==> src/rtl/simplebus_pkg.sv <==
// Shared types for the simplebus request queue: request record, queue FSM
// states, default bus widths and a saturating counter helper.
// Ports: none (package).
package simplebus_pkg;

  localparam int SB_AW = 16;
  localparam int SB_DW = 8;

  typedef struct packed {
    logic             write;
    logic [SB_AW-1:0] addr;
    logic [SB_DW-1:0] wdata;
  } sb_req_t;

  typedef enum logic [1:0] {
    Q_IDLE,
    Q_ISSUE,
    Q_WAIT
  } sbq_state_t;

  // Increment that sticks at all-ones instead of wrapping.
  function automatic logic [15:0] sb_sat_inc(input logic [15:0] v);
    return (v == 16'hFFFF) ? v : v + 16'd1;
  endfunction

endpackage

==> src/rtl/sbq_fifo.sv <==
// Request FIFO for the simplebus queue: DEPTH entries of sb_req_t.
// Ports: clock/reset (sync, active-high); push/push_dat write at the tail,
//   pop retires the head; head_dat, full, empty, count reflect registered state.
module sbq_fifo
  import simplebus_pkg::*;
#(
  parameter int DEPTH = 4
) (
  input  logic                     clock,
  input  logic                     reset,
  input  logic                     push,
  input  sb_req_t                  push_dat,
  input  logic                     pop,
  output sb_req_t                  head_dat,
  output logic                     full,
  output logic                     empty,
  output logic [$clog2(DEPTH):0]   count
);

  localparam int PW = $clog2(DEPTH);

  sb_req_t         mem_q [DEPTH];
  sb_req_t         mem_d [DEPTH];
  logic [PW-1:0]   wr_ptr_q, wr_ptr_d;
  logic [PW-1:0]   rd_ptr_q, rd_ptr_d;
  logic [PW:0]     count_q, count_d;
  logic            do_push, do_pop;

  assign full     = (count_q == DEPTH[PW:0]);
  assign empty    = (count_q == '0);
  assign count    = count_q;
  assign head_dat = mem_q[rd_ptr_q];

  // Guard locally so a caller can never overflow or underflow the storage.
  assign do_push = push && !full;
  assign do_pop  = pop && !empty;

  always_comb begin
    mem_d    = mem_q;
    wr_ptr_d = wr_ptr_q;
    rd_ptr_d = rd_ptr_q;
    count_d  = count_q;
    if (do_push) begin
      mem_d[wr_ptr_q] = push_dat;
      wr_ptr_d        = wr_ptr_q + 1'b1;  // DEPTH is a power of 2: wraps naturally
    end
    if (do_pop) begin
      rd_ptr_d = rd_ptr_q + 1'b1;
    end
    case ({do_push, do_pop})
      2'b10:   count_d = count_q + 1'b1;
      2'b01:   count_d = count_q - 1'b1;
      default: count_d = count_q;
    endcase
  end

  always_ff @(posedge clock) begin
    if (reset) begin
      wr_ptr_q <= '0;
      rd_ptr_q <= '0;
      count_q  <= '0;
    end else begin
      wr_ptr_q <= wr_ptr_d;
      rd_ptr_q <= rd_ptr_d;
      count_q  <= count_d;
    end
  end

  // Storage needs no reset: entries are only read once count says they are valid.
  always_ff @(posedge clock) begin
    mem_q <= mem_d;
  end

endmodule

==> src/rtl/simplebus_req_queue.sv <==
// Request queue in front of the simplebus leader: buffers core read/write
// requests, issues them one at a time, and returns read data with its address.
// Ports: clock/reset (sync, active-high); req_* core push side (valid/ready);
//   cmd_* leader command (valid/ready) plus cmd_done/cmd_rdata completion;
//   rd_* one-cycle read response; busy. Optional build macro
//   SIMPLEBUS_REQ_STATS_EN adds wr_issued, rd_issued, stall_cycles counters.
module simplebus_req_queue
  import simplebus_pkg::*;
#(
  parameter int DEPTH = 4,
  parameter int AW    = SB_AW,  // must equal SB_AW (sb_req_t layout)
  parameter int DW    = SB_DW   // must equal SB_DW (sb_req_t layout)
) (
  input  logic          clock,
  input  logic          reset,
  input  logic          req_valid,
  output logic          req_ready,
  input  logic          req_write,
  input  logic [AW-1:0] req_addr,
  input  logic [DW-1:0] req_wdata,
  output logic          cmd_valid,
  input  logic          cmd_ready,
  output logic          cmd_write,
  output logic [AW-1:0] cmd_addr,
  output logic [DW-1:0] cmd_wdata,
  input  logic          cmd_done,
  input  logic [DW-1:0] cmd_rdata,
  output logic          rd_valid,
  output logic [AW-1:0] rd_addr,
  output logic [DW-1:0] rd_data,
  output logic          busy
`ifdef SIMPLEBUS_REQ_STATS_EN
  ,
  output logic [15:0]   wr_issued,
  output logic [15:0]   rd_issued,
  output logic [15:0]   stall_cycles
`endif
);

  localparam int CW = $clog2(DEPTH) + 1;

  sb_req_t        req_dat;
  sb_req_t        head;
  logic           fifo_full, fifo_empty;
  logic [CW-1:0]  fifo_count;
  logic           push, pop;

  sbq_state_t     state_q, state_d;
  logic           cmd_valid_q, cmd_valid_d;
  logic           out_write_q, out_write_d;
  logic [AW-1:0]  out_addr_q, out_addr_d;
  logic           rd_valid_q, rd_valid_d;
  logic [AW-1:0]  rd_addr_q, rd_addr_d;
  logic [DW-1:0]  rd_data_q, rd_data_d;

  assign req_dat = {req_write, req_addr, req_wdata};

  // Ready comes from the registered count only, so a pop in the same cycle
  // never lets a push into a full queue.
  assign req_ready = !reset && !fifo_full;
  assign push      = req_valid && req_ready;
  assign pop       = (state_q == Q_ISSUE) && cmd_ready;

  sbq_fifo #(.DEPTH(DEPTH)) u_fifo (
    .clock    (clock),
    .reset    (reset),
    .push     (push),
    .push_dat (req_dat),
    .pop      (pop),
    .head_dat (head),
    .full     (fifo_full),
    .empty    (fifo_empty),
    .count    (fifo_count)
  );

  // The head entry only moves on a pop, and a pop only happens on the
  // handshake, so the command fields are stable while cmd_valid is high.
  assign cmd_valid = cmd_valid_q;
  assign cmd_write = head.write;
  assign cmd_addr  = head.addr;
  assign cmd_wdata = head.wdata;

  assign rd_valid  = rd_valid_q;
  assign rd_addr   = rd_addr_q;
  assign rd_data   = rd_data_q;
  assign busy      = (fifo_count != '0) || (state_q != Q_IDLE);

  always_comb begin
    state_d     = state_q;
    cmd_valid_d = cmd_valid_q;
    out_write_d = out_write_q;
    out_addr_d  = out_addr_q;
    rd_valid_d  = 1'b0;
    rd_addr_d   = rd_addr_q;
    rd_data_d   = rd_data_q;
    case (state_q)
      Q_IDLE: begin
        if (!fifo_empty) begin
          state_d     = Q_ISSUE;
          cmd_valid_d = 1'b1;
        end
      end
      Q_ISSUE: begin
        if (cmd_ready) begin
          out_write_d = head.write;
          out_addr_d  = head.addr;
          state_d     = Q_WAIT;
          cmd_valid_d = 1'b0;
        end
      end
      Q_WAIT: begin
        if (cmd_done) begin
          if (!out_write_q) begin
            rd_valid_d = 1'b1;
            rd_addr_d  = out_addr_q;
            rd_data_d  = cmd_rdata;
          end
          if (!fifo_empty) begin
            state_d     = Q_ISSUE;
            cmd_valid_d = 1'b1;
          end else begin
            state_d = Q_IDLE;
          end
        end
      end
      default: begin
        state_d     = Q_IDLE;
        cmd_valid_d = 1'b0;
      end
    endcase
  end

  always_ff @(posedge clock) begin
    if (reset) begin
      state_q     <= Q_IDLE;
      cmd_valid_q <= 1'b0;
      out_write_q <= 1'b0;
      out_addr_q  <= '0;
      rd_valid_q  <= 1'b0;
      rd_addr_q   <= '0;
      rd_data_q   <= '0;
    end else begin
      state_q     <= state_d;
      cmd_valid_q <= cmd_valid_d;
      out_write_q <= out_write_d;
      out_addr_q  <= out_addr_d;
      rd_valid_q  <= rd_valid_d;
      rd_addr_q   <= rd_addr_d;
      rd_data_q   <= rd_data_d;
    end
  end

`ifdef SIMPLEBUS_REQ_STATS_EN
  logic [15:0] wr_issued_q, wr_issued_d;
  logic [15:0] rd_issued_q, rd_issued_d;
  logic [15:0] stall_cycles_q, stall_cycles_d;

  always_comb begin
    wr_issued_d    = wr_issued_q;
    rd_issued_d    = rd_issued_q;
    stall_cycles_d = stall_cycles_q;
    if (pop && head.write)      wr_issued_d    = sb_sat_inc(wr_issued_q);
    if (pop && !head.write)     rd_issued_d    = sb_sat_inc(rd_issued_q);
    if (req_valid && !req_ready) stall_cycles_d = sb_sat_inc(stall_cycles_q);
  end

  always_ff @(posedge clock) begin
    if (reset) begin
      wr_issued_q    <= '0;
      rd_issued_q    <= '0;
      stall_cycles_q <= '0;
    end else begin
      wr_issued_q    <= wr_issued_d;
      rd_issued_q    <= rd_issued_d;
      stall_cycles_q <= stall_cycles_d;
    end
  end

  assign wr_issued    = wr_issued_q;
  assign rd_issued    = rd_issued_q;
  assign stall_cycles = stall_cycles_q;
`endif

endmodule

==> config.mk <==
export PLATFORM = asap7
export DESIGN_NAME = simplebus_req_queue
export DESIGN_NICKNAME = d
export VERILOG_FILES = /design/src/rtl/simplebus_pkg.sv /design/src/rtl/sbq_fifo.sv /design/src/rtl/simplebus_req_queue.sv
export SDC_FILE = /design/constraint.sdc
export NUM_CORES = 1
export LEC_CHECK = 0
export BUFFER_PORTS_ARGS = -buffer_cell BUFx2_ASAP7_75t_R
export CAP_MARGIN = 10
export CORE_MARGIN = 1.2
export CORE_UTILIZATION = 40
export CORNER = BC
export CTS_BUF_LIST = BUFx8_ASAP7_75t_R BUFx16f_ASAP7_75t_R
export CTS_CLUSTER_DIAMETER = 5
export DETAILED_ROUTE_END_ITERATION = 10
export GPL_ROUTABILITY_DRIVEN = 0
export PLACE_DENSITY_LB_ADDON = 0.08
export SLEW_MARGIN = 20
export SYNTH_ARGS = -nofsm -noshare
export SYNTH_HDL_FRONTEND = slang
export SYNTH_SLANG_ARGS = --single-unit
==> constraint.sdc <==
# times in ps, capacitances in fF
create_clock -name clock -period 460 [get_ports clock]
set_input_delay 46 -clock clock [delete_from_list [all_inputs] [get_ports clock]]
set_output_delay 46 -clock clock [all_outputs]
set_load 5 [all_outputs]
After elaboration in Yosys (flattened, before gate mapping)
Cells that the tools add are included.
{ "totals": {"reg_bits": 152, "in_bits": 38, "wordCells": 79} }
{ "classes": {"n_addsub": 4, "order_cmp": 3, "eq_ne": 8, "muxes": 17, "n_bitwise": 5, "n_reduce_logical": 20} }
{ "ops": {"columns": ["cell", "count"], "rows": [
  ["100-bit bitwise mux", 1],
  ["25-bit two-way mux", 3],
  ["25-bit binary-select mux with 2-bit select", 1],
  ["25-bit demux with 2-bit select", 1],
  ["3-bit greater-or-equal comparator, second input constant", 2],
  ["1-bit logical AND", 6],
  ["2-bit two-way mux", 3],
  ["2-bit inequality test, second input constant", 3],
  ["2-bit inverter with 3-bit output", 2],
  ["2-bit one-hot mux with 3 select lines", 1],
  ["3-bit one-hot mux with 2 select lines", 1],
  ["3-bit AND reduction", 2],
  ["1-bit two-way mux", 5],
  ["2-bit by 1-bit adder with 2-bit output, second input constant", 2],
  ["2-bit by 1-bit == test with 1-bit output, second input constant", 2],
  ["2-bit == test, second input constant", 2],
  ["2-bit AND reduction", 2],
  ["2-bit nonzero test", 2],
  ["3-bit by 1-bit adder with 3-bit output, second input constant", 1],
  ["3-bit == test, second input constant", 1],
  ["1-bit logical NOT", 3],
  ["3-bit logical NOT", 1],
  ["3-bit by 1-bit less-than comparator with 1-bit output, second input constant", 1],
  ["1-bit inverter", 3],
  ["6 further kinds", 6]
]} }

Logic depth before layout (Yosys ltp)
Gate-level depths: netlist (run 1).
{ "depth": {"ltp_word": 7, "mapped_depth": 7} }

Hierarchy
Synthesis (run 1) repeated with hierarchy kept, for this count alone.
{ "hier_totals": {"hier_cells": 799, "hier_area_um2": 103.022} }
{ "by_module_without_submodules": {"columns": ["mod", "n_inst", "cells_each", "area_each_um2", "seq_area_each_um2"], "rows": [
  ["sbq_fifo", 1, 571, 71.836, 31.201],
  ["simplebus_req_queue", 1, 228, 31.187, 13.122]
]} }

Worst setup path before layout (run 1)
No wires, ideal clock.
{ "synth_path": {"kind": "reg-to-output", "start": "reg u_fifo.rd_ptr_q[0]", "end": "out cmd_wdata[2]", "arrival_time_ps": 163.8, "t_required_ps": 414.0, "slack_ps": 250.2, "stages_incl_launch_ff": 7, "path_buffers": 3, "cell_sequence": "DFFHQNx1 > BUFx3 > BUFx3 > BUFx3 > NAND2x1 > OA211x2 > AO21x1"} }
{ "synth_via": {"elab_chain_cells": 4} }
{ "synth_lines": {"columns": ["element", "line_no", "text"], "rows": [
  ["start, declared", "sbq_fifo.sv:25", "logic [PW-1:0] rd_ptr_q, rd_ptr_d;"],
  ["start signal, assigned", "sbq_fifo.sv:64", "rd_ptr_q <= rd_ptr_d;"],
  ["2-bit inverter with 3-bit output (implied by the code)", "sbq_fifo.sv:32", "assign head_dat = mem_q[rd_ptr_q];"],
  ["25-bit binary-select mux with 2-bit select", "sbq_fifo.sv:32", null],
  ["25-bit two-way mux (implied by the code) (2 in series)", "sbq_fifo.sv:32", null],
  ["end, declared", "simplebus_req_queue.sv:25", "output logic [DW-1:0] cmd_wdata,"]
]} }
No other way between the ends. The select of a mux whose other input is x is not followed.

Worst setup path in the final report (run 1)
{ "layout_path": {"start": "reg u_fifo.rd_ptr_q[1]", "end": "out cmd_addr[10]"} }
{ "layout_via": {"elab_chain_cells": 4} }
{ "layout_lines": {"columns": ["element", "line_no", "text"], "rows": [
  ["2-bit inverter with 3-bit output (implied by the code)", "sbq_fifo.sv:32", null],
  ["25-bit binary-select mux with 2-bit select", "sbq_fifo.sv:32", null],
  ["25-bit two-way mux (implied by the code) (2 in series)", "sbq_fifo.sv:32", null],
  ["end, declared", "simplebus_req_queue.sv:24", "output logic [AW-1:0] cmd_addr,"]
]} }
No other way between the ends. The select of a mux whose other input is x is not followed.

==> results.sh, run 1 <==
export IMPL_cts_buffers=17
export IMPL_post_dp_cell_area_um2=105.0
export IMPL_grt_usage_pct=7.595
export IMPL_arrival_ps=331
export IMPL_period_share_pct=82.02
export IMPL_dp_cells=960
export IMPL_firstDrtPassIters=3
export IMPL_ios=91
export IMPL_rows=57
export IMPL_grt_pass1_vias=6330
export IMPL_drv_slew=0
export IMPL_grt_max_degree=56
export IMPL_htreeDepth=4
export IMPL_grt_pass1_wl_um=3208
export IMPL_dp_hpwl_um=1322
export IMPL_r2r_cells=4
export IMPL_tightest_slew_ps=170.3
export IMPL_clk_latency_ps=60
export IMPL_root_buffer="BUFx8"
export IMPL_hp_class="input port to flip-flop"
export IMPL_synthesis_nets=849
export IMPL_synth_seq_cells=152
export IMPL_cts_setup_buffers=0
export IMPL_post_synth_cell_area_avg_um2=0.1231
export IMPL_r2r_start="u_fifo.rd_ptr_q[1]"
export IMPL_hold_violations=0
export IMPL_vias=6853
export IMPL_wl_m4_um=201
export IMPL_vdd_drop_max_mv=4.532
export IMPL_wl_m2_um=884
export IMPL_power_density_nw_per_um2=14590
export IMPL_fin_skew_ps=5.968
export IMPL_area_growth_pct=13.27
export IMPL_die_height_um=18.20
export IMPL_ant_nets=0
export IMPL_rrSetupSlack_ps=181
export IMPL_nNetsFinal=903
export IMPL_cts_max_path_buffers=2
export IMPL_setup_viol=0
export IMPL_instances_no_fill=992
export IMPL_crit_path_end="cmd_addr[10]"
export IMPL_fmax_mhz=2651
export IMPL_routed_wl_um=2066
export IMPL_yosysWarnings=1
export IMPL_period_needed_ps=377.3
export IMPL_m3_length_um=924
export IMPL_port_buffers=90
export IMPL_worstPathMaxFanout=26
export IMPL_total_power_mw=1.650
export IMPL_syn_area_um2=99.86
export IMPL_n_antenna_cell=0
export IMPL_clk_transition_reported_paths_ps=10
export IMPL_top_layer="M5"
export IMPL_cts_resized=0
export IMPL_required_ps=414
export IMPL_ys_seq_area_share_pct=44.39
export IMPL_setup_tns_ps=0
export IMPL_r2r_end="out_addr_q[10]"
export IMPL_grt_overflow_total=0
export IMPL_cts_sinks=152
export IMPL_drtIter0Drc=141
export IMPL_p_leak_nw=72.19
export IMPL_wl_per_cell_um=2.083
export IMPL_synth_distinct_cells=28
export IMPL_die_area_um2=331.2
export IMPL_die_w_um=18.20
export IMPL_holdBufCountCts=0
export IMPL_pre_cts_slack_ps=141.1
export IMPL_crit_path_start="u_fifo.rd_ptr_q[1]"
export IMPL_drive_gt1_share_pct=32.69
export IMPL_via_per_inst=6.908
export IMPL_stdcell_area_um2=113.1
export IMPL_rsz0062_at_grt="false"
export IMPL_syn_inst=811
export IMPL_min_path_cells=2
export IMPL_drv_cap=0
export IMPL_slew_headroom_pct=46.77
export IMPL_core_um2=241.8
export IMPL_critPathCaptureType="output pin"
export IMPL_startpoint_type="flip-flop"
export IMPL_setup_slack_ps=82.72
export IMPL_worstSetupPathType="flip-flop to output pin"
export IMPL_outcome="completed"
export IMPL_cts_tree="built"
export IMPL_initial_core_util_pct=41.29
export IMPL_drc=0
==> metal layers <==
metal	vias to the layer above	GRT usage [%]
M5	0	1.987
M3	368	14.44
M4	57	2.730
M6	0	0
M7	-	0
M2	3641	18.00
M1	2787	-
==> layout make-up <==
type	count	area (um^2)
Inverter	138	6.094
Sequential cell	152	44.34
Multi-Input combinational cell	462	44.19
Clock inverter	11	1.545
Tap cell	114	3.324
Clock buffer	21	6.590
Timing Repair Buffer	94	7.028
Fill cell	1272	128.7
==> synthesized netlist by cell type <==
cell type / instances / area [um^2]
DFFHQNx1: 152 / 44.32
NOR3x1: 1 / 0.1604
OA21x2: 4 / 0.4082
AND4x1: 3 / 0.3062
BUFx2: 38 / 2.770
INVx1: 136 / 5.949
AO21x1: 89 / 7.786
BUFx6f: 8 / 1.166
NAND2x2: 4 / 0.5832
AOI21x1: 1 / 0.1166
AO32x1: 1 / 0.1166
AOI221x1: 1 / 0.2041
OR2x2: 9 / 0.7873
BUFx12f: 1 / 0.2624
XNOR2x2: 1 / 0.1604
OR4x1: 4 / 0.4082
AND2x2: 7 / 0.6124
INVx4: 1 / 0.08748
AND5x1: 1 / 0.1166
AO21x2: 68 / 6.940
INVx2: 1 / 0.05832
AND3x1: 104 / 9.098
NOR2x1: 28 / 2.449
OR3x1: 4 / 0.3499
OA211x2: 68 / 7.932
BUFx3: 12 / 1.050
NAND2x1: 62 / 5.424
OAI21x1: 2 / 0.2333
==> logic make-up (layout without fill, tap and decap cells) <==
family	after synthesis	after routing	synth area share, %
buffers and inverters	197	264	11.36
AND/OR/NAND/NOR	227	227	20.32
XOR/XNOR	1	1	0.1606
AO/OA/AOI/OAI	234	234	23.77
flip-flops	152	152	44.39
==> cells in the final DEF, fill, tap and decap left out <==
cell	Yosys	final
BUFx8	0	1
OAI21x1	2	2
INVx4	1	1
CKINVDCx5p33	0	2
AO21x1	89	89
OR2x2	9	9
OA211x2	68	68
DFFHQNx2	0	1
AO21x2	68	68
NAND2x2	4	4
NOR3x1	1	1
AOI221x1	1	1
AOI21x1	1	1
NAND2x1	62	62
DFFHQNx1	152	151
XNOR2x2	1	1
AND2x2	7	7
NOR2x1	28	28
OR4x1	4	4
OR3x1	4	4
BUFx16f	0	20
BUFx2	38	90
CKINVDCx6p67	0	1
BUFx6f	8	2
INVx5	0	2
OA21x2	4	4
INVx3	0	3
INVx2	1	1
BUFx3	12	2
AND4x1	3	3
AND5x1	1	1
INVx1	136	139
AO32x1	1	1
AND3x1	104	104
==> critical path, stage by stage, from the launching register on <==
cell,delay (ps)
DFFHQNx1,104
INVx2,63
OA211x2,53
AO21x1,23
BUFx2,24
==> worst min-delay path by stage <==
stage / start / endpoint / slack (ps)
after floorplan: cmd_valid / cmd_valid / 40
after global placement: cmd_valid / cmd_valid / 43
after detailed placement: cmd_valid / cmd_valid / 44
after CTS: reset / state_q[0] / 0.5
after global routing: reset / state_q[0] / 0.9
final: reset / state_q[0] / 3
==> metrics by stage <==
stage	hold slack, ps	utilization, %
3_5_place_dp	44.04	43.41
2_1_floorplan	40.30	-
3_3_place_gp	43.49	43.41
5_1_grt	0.8636	46.77
4_1_cts	0.4959	46.77
6_report	3.166	46.77
==> registers in the layout, indices dropped and copies added (netlist names) <==
register	cells
rd_addr	16
out_write_q	1
u_fifo.rd_ptr_q	2
out_addr_q	16
rd_valid	1
u_fifo.count	3
state_q	2
rd_data	8
cmd_valid	1
u_fifo.mem_q	100
u_fifo.wr_ptr_q	2
==> report_power, final <==
part           switching [mW]  internal (mW)  total, mW
Clock                   0.242          0.422      0.664
Combinational           0.156          0.144      0.300
Sequential             0.0475          0.638      0.686
Total                   0.445           1.21       1.65
No activity file was read; power rests on OpenSTA's default activity.
==> run 2, diff against run 1 <==
==> constraint.sdc (replaced) <==
# times in ps, capacitances in fF
create_clock -name clock -period 340 [get_ports clock]
set_input_delay 34 -clock clock [delete_from_list [all_inputs] [get_ports clock]]
set_output_delay 34 -clock clock [all_outputs]
set_load 5 [all_outputs]
==> run 2 against run 1 <==
Against the previous run: die area unchanged; clock skew down 0.99 ps; power up 34%; design area up 1.8%; routed wire length up 1.8%; sequential share of layout area down 0.68 points; worst hold slack worse by 1.2 ps.
==> results.sh, run 2 (synthesis gave the netlist of run 1 again) <==
export IMPL_area_growth_pct=15.26
export IMPL_tightest_slew_ps=161.3
export IMPL_clk_transition_reported_paths_ps=11
export IMPL_wl_m4_um=194
export IMPL_cts_buffers=17
export IMPL_wl_m2_um=945
export IMPL_cts_setup_buffers=0
export IMPL_r2r_end="u_fifo.mem_q[51]"
export IMPL_rsz0062_at_grt="false"
export IMPL_hp_class="input port to flip-flop"
export IMPL_vdd_drop_max_mv=6.076
export IMPL_ant_nets=0
export IMPL_cp_slowest_stage_delay_ps=71
export IMPL_vias=6979
export IMPL_setup_tns_ps=0
export IMPL_seq_area_um2=44.34
export IMPL_via_per_inst=6.862
export IMPL_path_buf_inv=2
export IMPL_mostFrequentLayoutCells="151 x DFFHQNx1, 136 x INVx1, 112 x BUFx2"
export IMPL_worstSetupPathType="flip-flop to output pin"
export IMPL_largest_register="u_fifo.mem_q"
export IMPL_rrSetupSlack_ps=98
export IMPL_initial_core_util_pct=41.29
export IMPL_cts_tree="built"
export IMPL_p_leak_nw=73.15
export IMPL_drtIter0Drc=127
export IMPL_use_m2_pct=20.07
export IMPL_root_buffer="BUFx8"
export IMPL_outcome="completed"
export IMPL_grt_max_degree=69
export IMPL_multiInputGateArea_um2=44.19
export IMPL_grt_pass1_wl_um=3276
export IMPL_die_height_um=18.20
export IMPL_arrival_ps=275
export IMPL_setup_viol=0
export IMPL_dp_hpwl_um=1306
export IMPL_use_m4_pct=2.086
export IMPL_final_common_cell="DFFHQNx1"
export IMPL_setup_slack_ps=31.09
export IMPL_nNetsFinal=928
export IMPL_cts_max_path_buffers=2
export IMPL_die_w_um=18.20
export IMPL_critPathSlowestCell="DFFHQNx2"
export IMPL_min_to="u_fifo.count[0]"
export IMPL_rows=57
export IMPL_m3_length_um=909
export IMPL_fin_skew_ps=4.973
export IMPL_worstPathMaxFanout=34
export IMPL_required_ps=306
export IMPL_r2r_start="u_fifo.count[0]"
export IMPL_drc=0
export IMPL_crit_chain="BUFx3, OA211x2, AO21x1, BUFx2"
export IMPL_core_um2=241.8
export IMPL_min_path_cells=3
export IMPL_power_density_nw_per_um2=19220
export IMPL_largest_reg_flops=100
export IMPL_r2r_cells=5
export IMPL_drive_gt1_share_pct=34.88
export IMPL_period_share_pct=90.86
export IMPL_grt_pass1_vias=6442
export IMPL_fillCellCount=1268
export IMPL_period_needed_ps=308.9
export IMPL_critPathCaptureType="output pin"
export IMPL_startpoint_type="flip-flop"
export IMPL_ios=91
export IMPL_hold_violations=0
export IMPL_gr_usage_m3_pct=13.97
export IMPL_drv_cap=0
export IMPL_worstHoldStart="req_valid"
export IMPL_fmax_mhz=3237
export IMPL_n_antenna_cell=0
export IMPL_htreeDepth=4
export IMPL_slew_headroom_pct=49.60
export IMPL_grt_usage_pct=7.781
export IMPL_wl_per_cell_um=2.069
export IMPL_firstDrtPassIters=4
export IMPL_die_area_um2=331.2
export IMPL_cts_resized=0
export IMPL_clk_latency_ps=60
export IMPL_cts_sinks=152
export IMPL_grt_overflow_total=0
export IMPL_crit_family="buffers and inverters"
export IMPL_pre_cts_slack_ps=82.37
export IMPL_port_buffers=90
export IMPL_drv_slew=0
export IMPL_gr_max_usage_layer="M2"
export IMPL_routed_wl_um=2104
-- run 2: cell types whose count changed in the layout (fill, tap and decap cells not counted), moves of 3 or more --
| cell | before | now |
|---|---|---|
| BUFx16f | 20 | 17 |
| BUFx2 | 90 | 112 |
| BUFx3 | 2 | 6 |
| CKINVDCx5p33 | 2 | 5 |
| INVx1 | 139 | 136 |
| INVx8 | 0 | 3 |
-- run 2: layer usage --
metal | part of all wire (%) | up-vias
M3 | 43 | 362
M2 | 45 | 3717
M7 | 0 | -
M6 | 0 | 0
M5 | 2.6 | 0
M1 | - | 2837
M4 | 9.2 | 63
-- run 2: report_power, final --
part	leakage [nW]	total [mW]	internal, mW	switching, mW
sequential	24.6	0.927	0.863	0.0639
clock	7.07	0.872	0.520	0.352
combinational	41.5	0.412	0.200	0.212
-- run 2: how the worst max path moves through the flow --
stage	from	to	slack, ps	cells after the start
2_1_floorplan	u_fifo.rd_ptr_q[0]	cmd_wdata[2]	142	6
3_3_place_gp	reset	u_fifo.mem_q[89]	85	6
3_5_place_dp	reset	u_fifo.mem_q[91]	82	6
4_1_cts	u_fifo.rd_ptr_q[0]	cmd_addr[15]	32	5
5_1_grt	u_fifo.rd_ptr_q[1]	cmd_addr[6]	23	5
6_report	u_fifo.rd_ptr_q[0]	cmd_addr[15]	31	4
-- run 2: what timing repair did --
| item | in CTS | in global routing |
|---|---|---|
| hold endpoints to repair | 57 | 1 |
| setup endpoints to repair | 0 | 0 |
| hold buffers | 21 | 1 |
-- run 2: final cells by class --
| type | count | area share (%) |
|---|---|---|
| clock inverters | 13 | 2.179 |
| flip-flops and latches | 152 | 38.52 |
| inverters | 138 | 5.295 |
| multi-input cells | 462 | 38.40 |
| clock buffers | 19 | 5.042 |
| well taps | 114 | 2.888 |
| repair buffers | 119 | 7.677 |
-- run 2: worst reg2reg max path: cells and delay by family, from the launching register on --
| family | cells | stage delay [ps] |
|---|---|---|
| AOI/OAI and AO/OA | 2 | 49 |
| and+or+nand+nor | 2 | 88 |
| DFF | 1 | 49 |
| buffers and inverters | 1 | 47 |
-- run 2: through the flow --
stage | cell area, um^2 | hold WS (ps) | util [%] | instances | power, mW
after detailed placement | 105.2 | 44.52 | 43.49 | 963 | 1.354
after global placement | 105.2 | 44.54 | 43.49 | 963 | 1.349
after floorplan | 99.86 | 28.73 | - | 811 | 1.281
after CTS | 115.0 | 0.4145 | 47.56 | 1016 | 2.225
final | 115.1 | 1.976 | 47.59 | 1017 | 2.212
after global routing | 115.1 | 0.2729 | 47.59 | 1017 | 2.273
==> run 3, diff against run 2 <==
--- a/config.mk
+++ b/config.mk
@@ -7,6 +7,7 @@
 export LEC_CHECK = 0
 export BUFFER_PORTS_ARGS = -buffer_cell BUFx2_ASAP7_75t_R
 export CAP_MARGIN = 10
+export CORE_ASPECT_RATIO = 0.7
 export CORE_MARGIN = 1.2
 export CORE_UTILIZATION = 40
 export CORNER = BC
==> run 3 against run 2 <==
Against the previous run: clock skew shrank 0.16 ps; critical path depth grew 1; first-iteration DRC count grew 21%; critical path type unchanged; sequential cell count is the same; sequential power is essentially flat; final cell count shrank 2.1%.
==> results.sh, run 3 (synthesis gave the netlist of run 1 again) <==
export IMPL_hold_violations=0
export IMPL_wl_m2_um=980
export IMPL_drive_gt1_share_pct=34.44
export IMPL_p_leak_nw=72.98
export IMPL_grt_pass1_wl_um=3406
export IMPL_p_switching_uw=577.4
export IMPL_clkPwrFrac_pct=37.7
export IMPL_vdd_drop_max_mv=5.472
export IMPL_min_path_cells=3
export IMPL_worstSetupPathType="flip-flop to output pin"
export IMPL_cts_setup_buffers=0
export IMPL_port_buffers=90
export IMPL_pre_cts_slack_ps=60.85
export IMPL_rsz0062_at_grt="false"
export IMPL_drtIter0Drc=154
export IMPL_hold_ws_ps=2.290
export IMPL_clk_transition_reported_paths_ps=10
export IMPL_die_area_um2=332.4
export IMPL_vias=7200
export IMPL_hp_class="input port to flip-flop"
export IMPL_critPathSlowestCell="OA211x2"
export IMPL_cts_max_path_buffers=2
export IMPL_p_comb_share_pct=19.1
export IMPL_mostFrequentLayoutCells="151 x DFFHQNx1, 138 x INVx1, 110 x BUFx2"
export IMPL_cts_buffers=17
export IMPL_largest_reg_flops=100
export IMPL_drv_slew=0
export IMPL_dp_hpwl_um=1395
export IMPL_power_density_nw_per_um2=19050
export IMPL_p_int_mw=1.577
export IMPL_worstPathMaxFanout=26
export IMPL_grt_overflow_total=0
export IMPL_required_ps=306
export IMPL_slew_headroom_pct=57.57
export IMPL_largest_register="u_fifo.mem_q"
export IMPL_switching_share_pct=26.80
export IMPL_crit_chain="BUFx3, INVx2, OA211x2, AO21x1, BUFx2"
export IMPL_m3_length_um=983
export IMPL_ios=91
export IMPL_htreeDepth=4
export IMPL_stdcell_area_um2=113.1
export IMPL_arrival_ps=268
export IMPL_critPathCaptureType="output pin"
export IMPL_period_share_pct=88.70
export IMPL_area_growth_pct=13.21
export IMPL_clk_latency_ps=60
export IMPL_die_height_um=15.62
export IMPL_drv_cap=0
export IMPL_r2r_end="u_fifo.mem_q[73]"
export IMPL_cp_slowest_stage_delay_ps=46
export IMPL_startpoint_type="flip-flop"
export IMPL_grt_usage_pct=7.988
export IMPL_fin_skew_ps=4.814
export IMPL_setup_tns_ps=0
export IMPL_root_buffer="BUFx8"
export IMPL_p_seq_share_pct=43.2
export IMPL_n_antenna_cell=0
export IMPL_core_um2=243.5
export IMPL_initial_core_util_pct=41.00
export IMPL_setup_slack_ps=38.43
export IMPL_cts_sinks=152
export IMPL_outcome="completed"
export IMPL_routed_wl_um=2187
export IMPL_fmax_mhz=3316
export IMPL_wl_m4_um=152
export IMPL_ant_nets=0
export IMPL_post_dp_cell_area_um2=105.0
export IMPL_wl_per_cell_um=2.196
export IMPL_drc=0
export IMPL_worstHoldStart="req_addr[1]"
export IMPL_die_w_um=21.28
export IMPL_period_needed_ps=301.6
export IMPL_firstDrtPassIters=4
export IMPL_grt_pass1_vias=6660
export IMPL_rows=48
export IMPL_grt_max_degree=53
export IMPL_r2r_cells=5
export IMPL_fin_util_pct=46.42
export IMPL_cts_resized=0
export IMPL_tightest_slew_ps=135.8
export IMPL_final_common_cell="DFFHQNx1"
export IMPL_setup_viol=0
export IMPL_via_per_inst=7.229
export IMPL_nNetsFinal=928
export IMPL_cts_tree="built"
export IMPL_rrSetupSlack_ps=97
export IMPL_r2r_start="u_fifo.count[0]"
export IMPL_min_to="u_fifo.mem_q[9]"
-- run 3: cell type report --
cell class              count  area, um^2
repair buffers            119       9.040
flip-flops and latches    152       44.34
clock buffers              20       5.978
well taps                  96       2.799
fillers                  1231       130.5
multi-input cells         462       44.19
inverters                 138       6.094
clock inverters             9      0.6124
-- run 3: critical path, delay by kind of cell (launching register included) --
family	cells	cell delay, ps
AOI/OAI and AO/OA	2	67
DFF	1	35
buffers and inverters	3	97
-- run 3: per-layer routing --
metal  GRT usage (%)  up-vias  share of wire, %
M1                 -     2834                 -
M2             19.58     3909                45
M3             14.94      372                45
M4             2.443       85               7.0
M5             2.090        0               3.2
M6                 0        0                 0
M7                 0        -                 0
-- run 3: stage by stage --
stage / power [mW] / std cells
2_1_floorplan: 1.281 / 811
3_3_place_gp: 1.349 / 947
3_5_place_dp: 1.355 / 947
4_1_cts: 2.165 / 995
5_1_grt: 2.208 / 996
6_report: 2.154 / 996
-- run 3: worst max-delay path by stage --
stage                             startpoint               end  slack (ps)  cells past startpoint
after CTS                 u_fifo.rd_ptr_q[1]      cmd_addr[13]          36                      5
after global routing      u_fifo.rd_ptr_q[1]       cmd_addr[5]          27                      5
after global placement                 reset   u_fifo.mem_q[7]          64                      5
after floorplan           u_fifo.rd_ptr_q[0]      cmd_wdata[2]         142                      6
after detailed placement               reset  u_fifo.mem_q[92]          61                      5
final                     u_fifo.rd_ptr_q[1]       cmd_addr[8]          38                      5
-- run 3: timing repair --
item	CTS	global route
endpoints found under the setup margin	0	0
hold buffers	19	1
endpoints found under the hold margin	52	1
-- run 3: power by group through the flow --
stage | sequential, mW | combinational, mW | clock [mW]
after CTS | 0.931 | 0.414 | 0.820
after global routing | 0.935 | 0.432 | 0.841
after global placement | 0.947 | 0.402 | 0
after detailed placement | 0.949 | 0.406 | 0
final | 0.930 | 0.412 | 0.813
after floorplan | 0.939 | 0.342 | 0
